`src/rtl/pwm_shadow_core.sv`:
```
// Purpose : counter/comparator PWM with shadowed period/duty applied glitch-free at period wrap.
// Latency : pwm_out/pwm_out_l/period_tick are registered, one clk after the counter value that produced them.
// Backpressure: none; upd_strobe is always accepted, and a newer strobe overwrites an unapplied one.
//
// Ports:
//   clk, rst_n              PWM domain clock, async active-low reset
//   enable                  run enable (level); low holds counter at 0 and forces outputs low
//   upd_strobe              single-cycle capture request for period_in/duty_in
//   period_in, duty_in      new period (minus one) and high-time, stable while upd_strobe is high
//   pwm_out, pwm_out_l      registered high-side / complementary outputs
//   period_tick             one-cycle pulse the cycle after the wrap cycle
//   upd_pending             shadow values waiting for a period boundary
//   cnt_out                 current counter value
//
// Build option: define PWM_DEADTIME_EN to insert DEAD cycles of both-low dead time
// around every edge of the raw compare result.
module pwm_shadow_core #(
    parameter int WIDTH = 16,
    parameter int DEAD  = 4
) (
    input  logic             clk,
    input  logic             rst_n,
    input  logic             enable,
    input  logic             upd_strobe,
    input  logic [WIDTH-1:0] period_in,
    input  logic [WIDTH-1:0] duty_in,
    output logic             pwm_out,
    output logic             pwm_out_l,
    output logic             period_tick,
    output logic             upd_pending,
    output logic [WIDTH-1:0] cnt_out
);

    // The dead counter is 8 bits wide; reject out-of-range settings at elaboration.
    if ((DEAD < 1) || (DEAD > 255)) begin : g_dead_range
        $error("pwm_shadow_core: DEAD must be in 1..255");
    end

    logic [WIDTH-1:0] r_cnt;
    logic [WIDTH-1:0] r_period_act;
    logic [WIDTH-1:0] r_duty_act;
    logic [WIDTH-1:0] r_period_shd;
    logic [WIDTH-1:0] r_duty_shd;
    logic             r_upd_pending;
    logic             r_period_tick;
    logic             r_pwm;
    logic             r_pwm_l;

    logic             w_wrap;
    logic             w_apply;
    logic             w_cmp;

    assign w_wrap  = (r_cnt == r_period_act);
    // While disabled there is no waveform to protect, so pending values go live at once.
    assign w_apply = r_upd_pending & (~enable | w_wrap);
    assign w_cmp   = (r_cnt < r_duty_act);

    // Shadow capture and apply. A strobe coinciding with an apply lands in the shadow
    // registers after the old shadow contents have been copied, so pending stays set.
    always_ff @(posedge clk or negedge rst_n) begin
        if (!rst_n) begin
            r_period_shd  <= '0;
            r_duty_shd    <= '0;
            r_period_act  <= '0;
            r_duty_act    <= '0;
            r_upd_pending <= 1'b0;
        end else begin
            if (upd_strobe) begin
                r_period_shd <= period_in;
                r_duty_shd   <= duty_in;
            end
            if (w_apply) begin
                r_period_act <= r_period_shd;
                r_duty_act   <= r_duty_shd;
            end
            if (upd_strobe) begin
                r_upd_pending <= 1'b1;
            end else if (w_apply) begin
                r_upd_pending <= 1'b0;
            end
        end
    end

    // Counter never exceeds period_act, so the increment cannot overflow WIDTH bits.
    always_ff @(posedge clk or negedge rst_n) begin
        if (!rst_n) begin
            r_cnt         <= '0;
            r_period_tick <= 1'b0;
        end else begin
            r_period_tick <= enable & w_wrap;
            if (!enable || w_wrap) begin
                r_cnt <= '0;
            end else begin
                r_cnt <= r_cnt + WIDTH'(1);
            end
        end
    end

`ifdef PWM_DEADTIME_EN
    logic [7:0] r_dead;
    logic       r_cmp_q;
    logic [7:0] w_dead_nxt;
    logic       w_edge;

    assign w_edge = (w_cmp != r_cmp_q);

    // Any edge of the raw compare (re)loads the dead counter; outputs stay low until it drains.
    always_comb begin
        w_dead_nxt = r_dead;
        if (w_edge) begin
            w_dead_nxt = 8'(DEAD);
        end else if (r_dead != 8'd0) begin
            w_dead_nxt = r_dead - 8'd1;
        end
    end

    always_ff @(posedge clk or negedge rst_n) begin
        if (!rst_n) begin
            r_dead  <= 8'd0;
            r_cmp_q <= 1'b0;
            r_pwm   <= 1'b0;
            r_pwm_l <= 1'b0;
        end else if (!enable) begin
            r_dead  <= 8'd0;
            r_cmp_q <= 1'b0;
            r_pwm   <= 1'b0;
            r_pwm_l <= 1'b0;
        end else begin
            r_dead  <= w_dead_nxt;
            r_cmp_q <= w_cmp;
            r_pwm   <= w_cmp & (w_dead_nxt == 8'd0);
            r_pwm_l <= ~w_cmp & (w_dead_nxt == 8'd0);
        end
    end
`else
    always_ff @(posedge clk or negedge rst_n) begin
        if (!rst_n) begin
            r_pwm   <= 1'b0;
            r_pwm_l <= 1'b0;
        end else begin
            r_pwm   <= enable & w_cmp;
            r_pwm_l <= enable & ~w_cmp;
        end
    end
`endif

    assign pwm_out     = r_pwm;
    assign pwm_out_l   = r_pwm_l;
    assign period_tick = r_period_tick;
    assign upd_pending = r_upd_pending;
    assign cnt_out     = r_cnt;

endmodule

```
`config.mk`:
```
export PLATFORM = ihp-sg13g2
export DESIGN_NAME = pwm_shadow_core
export DESIGN_NICKNAME = d
export VERILOG_FILES = /design/src/rtl/pwm_shadow_core.sv
export SDC_FILE = /design/constraint.sdc
export NUM_CORES = 1
export LEC_CHECK = 0
export BUFFER_PORTS_ARGS = -buffer_cell sg13g2_buf_2
export CORE_MARGIN = 18
export CORE_UTILIZATION = 25
export DETAILED_ROUTE_END_ITERATION = 8
export PLACE_DENSITY = 0.44
export SLEW_MARGIN = 25
export SYNTH_ARGS = -nofsm -noshare
export SYNTH_HDL_FRONTEND = slang
export SYNTH_SLANG_ARGS = --single-unit
```
`constraint.sdc`:
```
create_clock -name clk -period 2.63 [get_ports clk]
set_input_delay 0.526 -clock clk [delete_from_list [all_inputs] [get_ports clk]]
set_output_delay 0.526 -clock clk [all_outputs]
set_load 0.01 [all_outputs]
```
`ihp-sg13g2_excerpts/config.mk`:
```
# Some lines of ihp-sg13g2/config.mk
# A value set with ?= is a default, which the design's own settings replace.
export DONT_USE_CELLS += \
sg13g2_lgcp_1 \
sg13g2_sighold \
sg13g2_slgcp_1 \
sg13g2_dfrbp_2
export CORE_MARGIN ?= 17.5
export PLACE_DENSITY ?= 0.65
export MIN_ROUTING_LAYER    ?= Metal2
export MAX_ROUTING_LAYER    ?= Metal5
```
`ihp-sg13g2_excerpts/tech.lef`:
```
# Some lines of ihp-sg13g2/lef/sg13g2_tech.lef
LAYER Metal2
  TYPE ROUTING ;
  DIRECTION VERTICAL ;
  PITCH 0.48 ;
  WIDTH 0.20 ;
END Metal2
LAYER Metal3
  TYPE ROUTING ;
  DIRECTION HORIZONTAL ;
  PITCH 0.42 ;
  WIDTH 0.20 ;
END Metal3
LAYER Metal4
  TYPE ROUTING ;
  DIRECTION VERTICAL ;
  PITCH 0.48 ;
  WIDTH 0.20 ;
END Metal4
LAYER Metal5
  TYPE ROUTING ;
  DIRECTION HORIZONTAL ;
  PITCH 0.42 ;
  WIDTH 0.20 ;
END Metal5
# Some lines of ihp-sg13g2/lef/sg13g2_stdcell.lef
SITE CoreSite
  CLASS CORE ;
  SIZE 0.48 BY 3.78 ;
END CoreSite
```
`ihp-sg13g2_excerpts/setRC.tcl`:
```
# Some lines of ihp-sg13g2/setRC.tcl
# Resistance in kohm and capacitance in pF, per um of wire. Final timing uses extracted values instead.
set_layer_rc -layer Metal2 -resistance 2.53519E-03 -capacitance 1.69121E-04
set_layer_rc -layer Metal3 -resistance 1.54329E-03 -capacitance 1.82832E-04
set_layer_rc -layer Metal4 -resistance 6.31424E-04 -capacitance 1.66454E-04
set_layer_rc -layer Metal5 -resistance 6.84051E-04 -capacitance 8.57431E-05
set_wire_rc -signal -resistance 2.07259E-03 -capacitance 1.73072E-04
set_wire_rc -clock -resistance 2.48603E-03 -capacitance 1.44812E-04
```
`ihp-sg13g2_excerpts/cells.lib`:
```
/* Excerpt of the cell library that the flow read, with its values unchanged. Cells: for some kinds
   of gate, the type with the most total area after synthesis. It also covers part of the worst
   setup path after synthesis. Some of that path's arcs have their delay table, with only the index
   points near the path's slews and loads. Of an arc's conditions, only those that set its delay on
   the path are kept. Other cells, attributes and tables are omitted. */
/* ihp-sg13g2/lib/sg13g2_stdcell_typ_1p20V_25C.lib */
library (sg13g2_stdcell_typ_1p20V_25C) {
  delay_model : table_lookup;
  capacitive_load_unit (1,pf);
  leakage_power_unit : "1pW";
  time_unit : "1ns";
  voltage_unit : "1V";
  nom_temperature : 25;
  nom_voltage : 1.2;
  operating_conditions (sg13g2_stdcell_typ_1p20V_25C) {
    process : 1;
    temperature : 25;
    voltage : 1.2;
  }
  lu_table_template (TIMING_DELAY_7x7ds1) {
    variable_1 : input_net_transition;
    variable_2 : total_output_net_capacitance;
  }
  cell (sg13g2_and2_1) {
    area : 9.072;
    pin (X) {
      direction : "output";
      function : "(A*B)";
      timing () {
        related_pin : "B";
        timing_sense : positive_unate;
        timing_type : combinational;
        cell_rise (TIMING_DELAY_7x7ds1) {
          index_1 ("0.0186, 0.0966");
          index_2 ("0.001, 0.0234");
          values ( \
            "0.0708644, 0.139707", \
            "0.101782, 0.171414" \
          );
        }
      }
    }
    pin (A) {
      direction : "input";
      capacitance : 0.00254256;
    }
    pin (B) {
      direction : "input";
      capacitance : 0.00253612;
    }
  }
  cell (sg13g2_buf_16) {
    area : 45.36;
    cell_leakage_power : 1385.39;
    pin (X) {
      direction : "output";
      function : "A";
    }
    pin (A) {
      direction : "input";
      capacitance : 0.0170499;
    }
  }
  cell (sg13g2_buf_8) {
    area : 23.5872;
    pin (X) {
      direction : "output";
      function : "A";
      timing () {
        related_pin : "A";
        timing_sense : positive_unate;
        timing_type : combinational;
        cell_rise (TIMING_DELAY_7x7ds1) {
          index_1 ("0.0186, 0.0966");
          index_2 ("0.001, 0.1872");
          values ( \
            "0.0558704, 0.128711", \
            "0.0936785, 0.167695" \
          );
        }
      }
    }
    pin (A) {
      direction : "input";
      capacitance : 0.00856578;
    }
  }
  cell (sg13g2_dfrbpq_1) {
    area : 48.9888;
    cell_leakage_power : 510.516;
    pin (Q) {
      direction : "output";
      function : "IQ";
      timing () {
        related_pin : "CLK";
        timing_sense : non_unate;
        timing_type : rising_edge;
        cell_fall (TIMING_DELAY_7x7ds1) {
          index_1 ("0.0186, 0.0966");
          index_2 ("0.001, 0.0234");
          values ( \
            "0.154285, 0.209118", \
            "0.191894, 0.246853" \
          );
        }
      }
    }
    pin (CLK) {
      direction : "input";
      capacitance : 0.00276968;
    }
    pin (D) {
      direction : "input";
      capacitance : 0.00141962;
    }
    pin (RESET_B) {
      direction : "input";
      capacitance : 0.00508666;
    }
    ff (IQ,IQN) {
      clear : "RESET_B'";
      clocked_on : "CLK";
      next_state : "D";
    }
  }
  cell (sg13g2_mux2_1) {
    area : 18.144;
    cell_leakage_power : 246.339;
    pin (X) {
      direction : "output";
      function : "(!S*A0)+(S*A1)";
    }
    pin (A0) {
      direction : "input";
      capacitance : 0.00278055;
    }
    pin (A1) {
      direction : "input";
      capacitance : 0.00288461;
    }
    pin (S) {
      direction : "input";
      capacitance : 0.00505031;
    }
  }
  cell (sg13g2_nand2_2) {
    area : 10.8864;
    pin (Y) {
      direction : "output";
      function : "!(A*B)";
      timing () {
        related_pin : "B";
        timing_sense : negative_unate;
        timing_type : combinational;
        cell_rise (TIMING_DELAY_7x7ds1) {
          index_1 ("0.0186, 0.0966, 0.174");
          index_2 ("0.001, 0.0468");
          values ( \
            "0.0246127, 0.0903247", \
            "0.0487727, 0.133504", \
            "0.0611994, 0.168046" \
          );
        }
      }
    }
    pin (A) {
      direction : "input";
      capacitance : 0.00559162;
    }
    pin (B) {
      direction : "input";
      capacitance : 0.00571313;
    }
  }
  cell (sg13g2_nor4_2) {
    area : 21.7728;
    pin (Y) {
      direction : "output";
      function : "!(A+B+C+D)";
      timing () {
        related_pin : "C";
        timing_sense : negative_unate;
        timing_type : combinational;
        cell_rise (TIMING_DELAY_7x7ds1) {
          index_1 ("0.0186, 0.0966");
          index_2 ("0.001, 0.0468");
          values ( \
            "0.0914896, 0.366506", \
            "0.115165, 0.392629" \
          );
        }
      }
    }
    pin (A) {
      direction : "input";
      capacitance : 0.00575888;
    }
    pin (B) {
      direction : "input";
      capacitance : 0.00571716;
    }
    pin (C) {
      direction : "input";
      capacitance : 0.00567206;
    }
    pin (D) {
      direction : "input";
      capacitance : 0.00553397;
    }
  }
  cell (sg13g2_xor2_1) {
    area : 14.5152;
    cell_leakage_power : 184.817;
    pin (X) {
      direction : "output";
      function : "(A^B)";
      timing () {
        related_pin : "A";
        timing_sense : positive_unate;
        timing_type : combinational;
        when : "!B";
        cell_fall (TIMING_DELAY_7x7ds1) {
          index_1 ("0.0186, 0.0966");
          index_2 ("0.001, 0.0234");
          values ( \
            "0.0876569, 0.14919", \
            "0.116582, 0.179129" \
          );
        }
      }
    }
    pin (A) {
      direction : "input";
      capacitance : 0.00574527;
    }
    pin (B) {
      direction : "input";
      capacitance : 0.00513561;
    }
  }
}
```
; ---- After elaboration in Yosys (flattened, before gate mapping)
; Index checks and enable logic that the tools add are counted.
[word_totals]
ff_bits = 84
[classes]
bitwise_logic = 7
magnitude_cmp = 1
mux = 3
add_sub_neg = 1
eq_ne = 1
n_reduce_logical = 3
[op_table]
columns = op, n
row1 = $add 16x1->16 const B, 1
row2 = $eq 16x16->1, 1
row3 = $lt 16x16->1, 1
row4 = $mux 16, 1
row5 = $and 1x1->1, 4
row6 = $mux 1, 2
row7 = $not 1->1, 2
row8 = $reduce_bool 2->1, 1
row9 = $logic_not 1->1, 1
row10 = $logic_or 1x1->1, 1
row11 = $or 1x1->1, 1

; ---- Longest topological paths before layout
[logic_depth]
depth_word = 5
ltp_mapped = 9
depth_no_buf = 6

; ---- Least setup slack after synthesis
; No wires, ideal clock.
[synth_timing]
path_kind = reg2reg
from = reg r_cnt[10], in the netlist cnt_out[10]
to = reg r_duty_act[3]
slack_ns = 1.268
path_stages_with_launch = 10
arrival_time_ns = 1.241
path_buffers = 3
setup_time_ns = 0.122
synth_period_minus_slack_ns = 1.362
path_cell_list = dfrbpq_1 buf_8 xor2_1 nor4_2 nand4_1 nand2_2 and2_1 buf_8 buf_16 mux2_1
[synth_via]
elab_chain_cells = 3
[synth_rtl]
columns = element, line_no
row1 = start: declaration, 39  ; logic [WIDTH-1:0] r_cnt;
row2 = start signal: assignment, 94  ; r_cnt <= r_cnt + WIDTH'(1);
row3 = $eq 16x16->1, 53  ; assign w_wrap = (r_cnt == r_period_act);
row4 = $or 1x1->1, 55  ; assign w_apply = r_upd_pending & (~enable | w_wrap);
row5 = $and 1x1->1, 55
row6 = end signal: assignment, 74  ; r_duty_act <= r_duty_shd;
row7 = end: declaration, 41  ; logic [WIDTH-1:0] r_duty_act;
; Every way passes these cells.
; A chain may end at the register's enable or synchronous reset.

; ---- Worst setup path in the final report
[layout_timing]
from = reg r_cnt[0], in the netlist cnt_out[0]
to = reg r_duty_act[7]
; Same word-level chain as after synthesis.

; ---- The excerpt's cells in the synthesized netlist
[synth_cells_by_type]
columns = cell, n, total_area_um2
row1 = dfrbpq_1, 84, 4115.1
row2 = mux2_1, 64, 1161.2
row3 = xor2_1, 24, 348.4
row4 = buf_16, 3, 136.1
row5 = and2_1, 6, 54.4
row6 = buf_8, 2, 47.2
row7 = nor4_2, 1, 21.8
row8 = nand2_2, 1, 10.9
row9 = types not in the excerpt (19), 103, 959.8
row10 = all cells, 288, 6854.8

; ---- Cell delays on the worst setup path before layout
; No wires, ideal clock.
[synth_path_start]
path_kind = reg2reg
launch_clock_arrival_ns = 0.0000
[synth_arcs]
columns = cell, pins, edges, input_transition_ns, fanout, load_pF, cell_delay_ns, out_arrival_ns
row1 = dfrbpq_1, CLK->Q, rise->fall, 0.0000, 2, 0.0184, 0.1879, 0.1879
row2 = buf_8, A->X, fall->fall, 0.0644, 7, 0.0283, 0.0946, 0.2826
row3 = xor2_1, A->X, fall->fall, 0.0276, 1, 0.0056, 0.1038, 0.3863
row4 = nor4_2, C->Y, fall->rise, 0.0574, 1, 0.0031, 0.1161, 0.5024
row5 = nand4_1, D->Y, rise->fall, 0.0921, 3, 0.0112, 0.1895, 0.6919
row6 = nand2_2, B->Y, fall->rise, 0.1660, 8, 0.0230, 0.1100, 0.8020
row7 = and2_1, B->X, rise->rise, 0.0849, 1, 0.0087, 0.1211, 0.9231
row8 = buf_8, A->X, rise->rise, 0.0498, 5, 0.0622, 0.0951, 1.0182
row9 = buf_16, A->X, rise->rise, 0.0451, 10, 0.0510, 0.0787, 1.0969
row10 = mux2_1, S->X, rise->fall, 0.0277, 1, 0.0014, 0.1438, 1.2407
[synth_capture]
arrival_time_ns = 1.2407
t_required_ns = 2.5082
slack_ns = 1.2675

==> flow_summary.yaml <==
worst_setup_path:
  rrSetupSlack_ps: 720
  critPathTopFamily: "simple AND/OR/NAND/NOR gates"
  critPathMostFrequentCell: "buf_1"
  cp_slowest_cell: "dfrbpq_1"
  worstRegToRegCells: 8
  crit_buf_inv: 2
  cpPeakStageDelay_ps: 280
  cp_data_arrival_time_ps: 2090
  r2r_end: "r_duty_act[7]"
  r2r-start: "cnt_out[0]"
  start_kind: "flop"
  path_cells: "xor2_1 -> nor4_2 -> nand4_1 -> nand2_2 -> and2_1 -> buf_1 -> buf_1 -> mux2_1"
  crit_required_ps: 2810
  crit_type: "reg2reg"
  critical_path.max_fanout: 8
  setup.worst_path.end_class: "flop"
routing:
  ant_nets: 0
  wl_metal4_um: 21
  wl_metal3_um: 5890
  via_per_inst: 6.00
  wl_per_cell_um: 32.5
  route.detailed.drc: 0
  top_layer: "Metal4"
  num_vias: 2315
  routed_wl_um: 12500
  drt_iter0_drc: 80
  dr.pass1.iters: 4
  wirelength_metal2_um: 6630
global_routing:
  grt_pass1_wl_um: 19000
  gr-total-overflow: 0
  antenna_found_initial: 0
  grt_usage: 0.0437
  grt_max_degree: 17
  grt_pass1_vias: 2661
floorplan:
  die_width_um: 202
  core_mm2: 0.0268
  dieArea_mm2: 0.0406
  dieHeight_um: 202
  nWellTaps: 0
  ios: 56
  rows: 43
  start_util: 0.255
cts:
  cts_buffer_depth: 2
  cts_tree: "done"
  clock-sinks: 84
  ctsResizeCount: 0
  clk_pin_slew_ps: 30
  numCtsBuffers: 17
  clk_latency_ps: 310
  cts_root_buf: "buf_8"
  postCtsHoldBufs: 0
  cts_max_level: 4
  cts_setup_buffers: 0
job:
  cap_violations: 0
power:
  powerDensity_mw_per_mm2: 436
  peakVddDrop_mv: 3.33
  p_leak_nw: 1230
synth:
  synth.avg_cell_area_um2: 23.8
  synth_seq_cells: 84
  synth_compound_area_frac: 0.0236
  synth-xor-area-share: 0.0678
  ys_seq_area_frac: 0.600
  synth_cells: 288
  synth.net_count: 324
  syn_area_mm2: 0.00685
  ys_warn_count: 1
  yosysUniqueCellTypes: 27
  synth_comb_area_leader: "multiplexers"
  synth_flop_cell: "dfrbpq_1"
  synthSimpleGateAreaFrac: 0.0993
  muxShareOfSynthArea: 0.169
placed_design:
  hpwlAfterDp_um: 9770
  gp_congestion: 0.475
  dpl-instance-area_mm2: 0.00730
  portBuffers: 55
timing:
  fin_setup_tns_ps: 0
  fmax_mhz: 525
  setup_violations: 0
  tightest_slew_ps: 273
  drv_fanout: 1
  relSlewSlack: 0.891
  finClkSkew_ps: 18.5
  grt_setup_unrepaired: "no"
  hold_viol: 0
  slew_violations: 0
  finalCritPeriodShare: 0.725
  period_needed_ps: 1910
hold_path:
  hp-start: "r_period_shd[13]"
  whs_path_depth: 1
  hold_end: "r_period_act[13]"
  hp-class: "reg2reg"
cells_and_area:
  fin_area_mm2: 0.00812
  area_growth_pct: 18.4
  n_antenna_cell: 0
  nets: 412
  drive_gt1_frac: 0.192
run_status:
  violations: "max-fanout violations"
  status: "complete, but fails checks"
==> sequential cells by signal, summed over array words and instances, names as in the netlist <==
signal / count
cnt_out: 16
r_duty_act: 16
r_duty_shd: 16
r_period_act: 16
r_period_shd: 16
period_tick: 1
pwm_out: 1
pwm_out_l: 1
upd_pending: 1
==> worst max path at each step <==
stage                endpoint         from  cells past startpoint  slack (ps)
2_1_floorplan   r_duty_act[3]  cnt_out[10]                      9        1270
3_3_place_gp   r_duty_act[10]   cnt_out[0]                      8         760
3_5_place_dp    r_duty_act[8]   cnt_out[0]                      8         690
4_1_cts         r_duty_act[8]   cnt_out[0]                      8         680
5_1_grt         r_duty_act[7]   cnt_out[8]                      8         560
6_report        r_duty_act[7]   cnt_out[0]                      8         720
==> layout by cell type (no fill, tap or decap), drive strengths merged, types with 8 or more instances in the layout <==
master	n
buf	97
dfrbpq	84
mux2	64
xor2	24
inv	19
nor2	18
nand2b	13
nor2b	9
o21ai	9
nand2	9
xnor2	8
==> Yosys cell counts, types with 2 or more instances <==
cell type  instances  area share
dfrbpq_1          84        0.60
nor2_1            18       0.019
xor2_1            24       0.051
nand4_1            2      0.0032
or4_1              2      0.0042
xnor2_1            8       0.017
nand3_1            6      0.0079
buf_16             3       0.020
nand2b_1          13       0.017
nor2b_1            9       0.012
inv_1              7      0.0056
a21oi_1            3      0.0040
buf_8              2      0.0069
nand2_1            8      0.0085
a221oi_1           2      0.0042
and4_1             3      0.0064
buf_1              5      0.0053
mux2_1            64        0.17
o21ai_1            9       0.012
nor4_1             4      0.0064
and2_1             6      0.0079
==> power by group <==
| group | internal (W) | switching, W |
|---|---|---|
| Combinational | 0.000146 | 0.0000899 |
| Sequential | 0.00189 | 0.0000684 |
| Clock | 0.000924 | 0.000420 |
==> kinds of logic (layout without fill, tap and decap cells) <==
kind of cell	after synthesis	in the layout
XOR/XNOR	32	32
buffers and inverters	18	116
AND/OR/NAND/NOR	74	74
AO/OA/AOI/OAI	16	16
multiplexers	64	64
flip-flops	84	84
==> metal layers <==
layer	vias up	global-route usage
Metal5	-	0
Metal4	0	0
Metal2	1056	0.104
Metal3	17	0.0739
Metal1	1242	-
==> final cells by class <==
cell class | count | area (um2)
Sequential cell | 84 | 4120
Clock inverter | 12 | 65.3
Inverter | 7 | 38.1
Timing Repair Buffer | 80 | 680
Fill cell | 1730 | 18700
Clock buffer | 17 | 749
Multi-Input combinational cell | 186 | 2470
==> metrics by stage <==
| stage | utilization | hold slack [ps] | total power, W | worst slack, ps | instances |
|---|---|---|---|---|---|
| 2_1_floorplan | - | 297 | 0.00213 | 1270 | 288 |
| 3_3_place_gp | 0.272 | 308 | 0.00222 | 765 | 357 |
| 3_5_place_dp | 0.272 | 307 | 0.00222 | 691 | 357 |
| 4_1_cts | 0.302 | 313 | 0.00357 | 679 | 386 |
| 5_1_grt | 0.302 | 254 | 0.00365 | 559 | 386 |
| 6_report | 0.302 | 296 | 0.00354 | 724 | 386 |
Note: power is estimated with default switching activity, not from simulation.
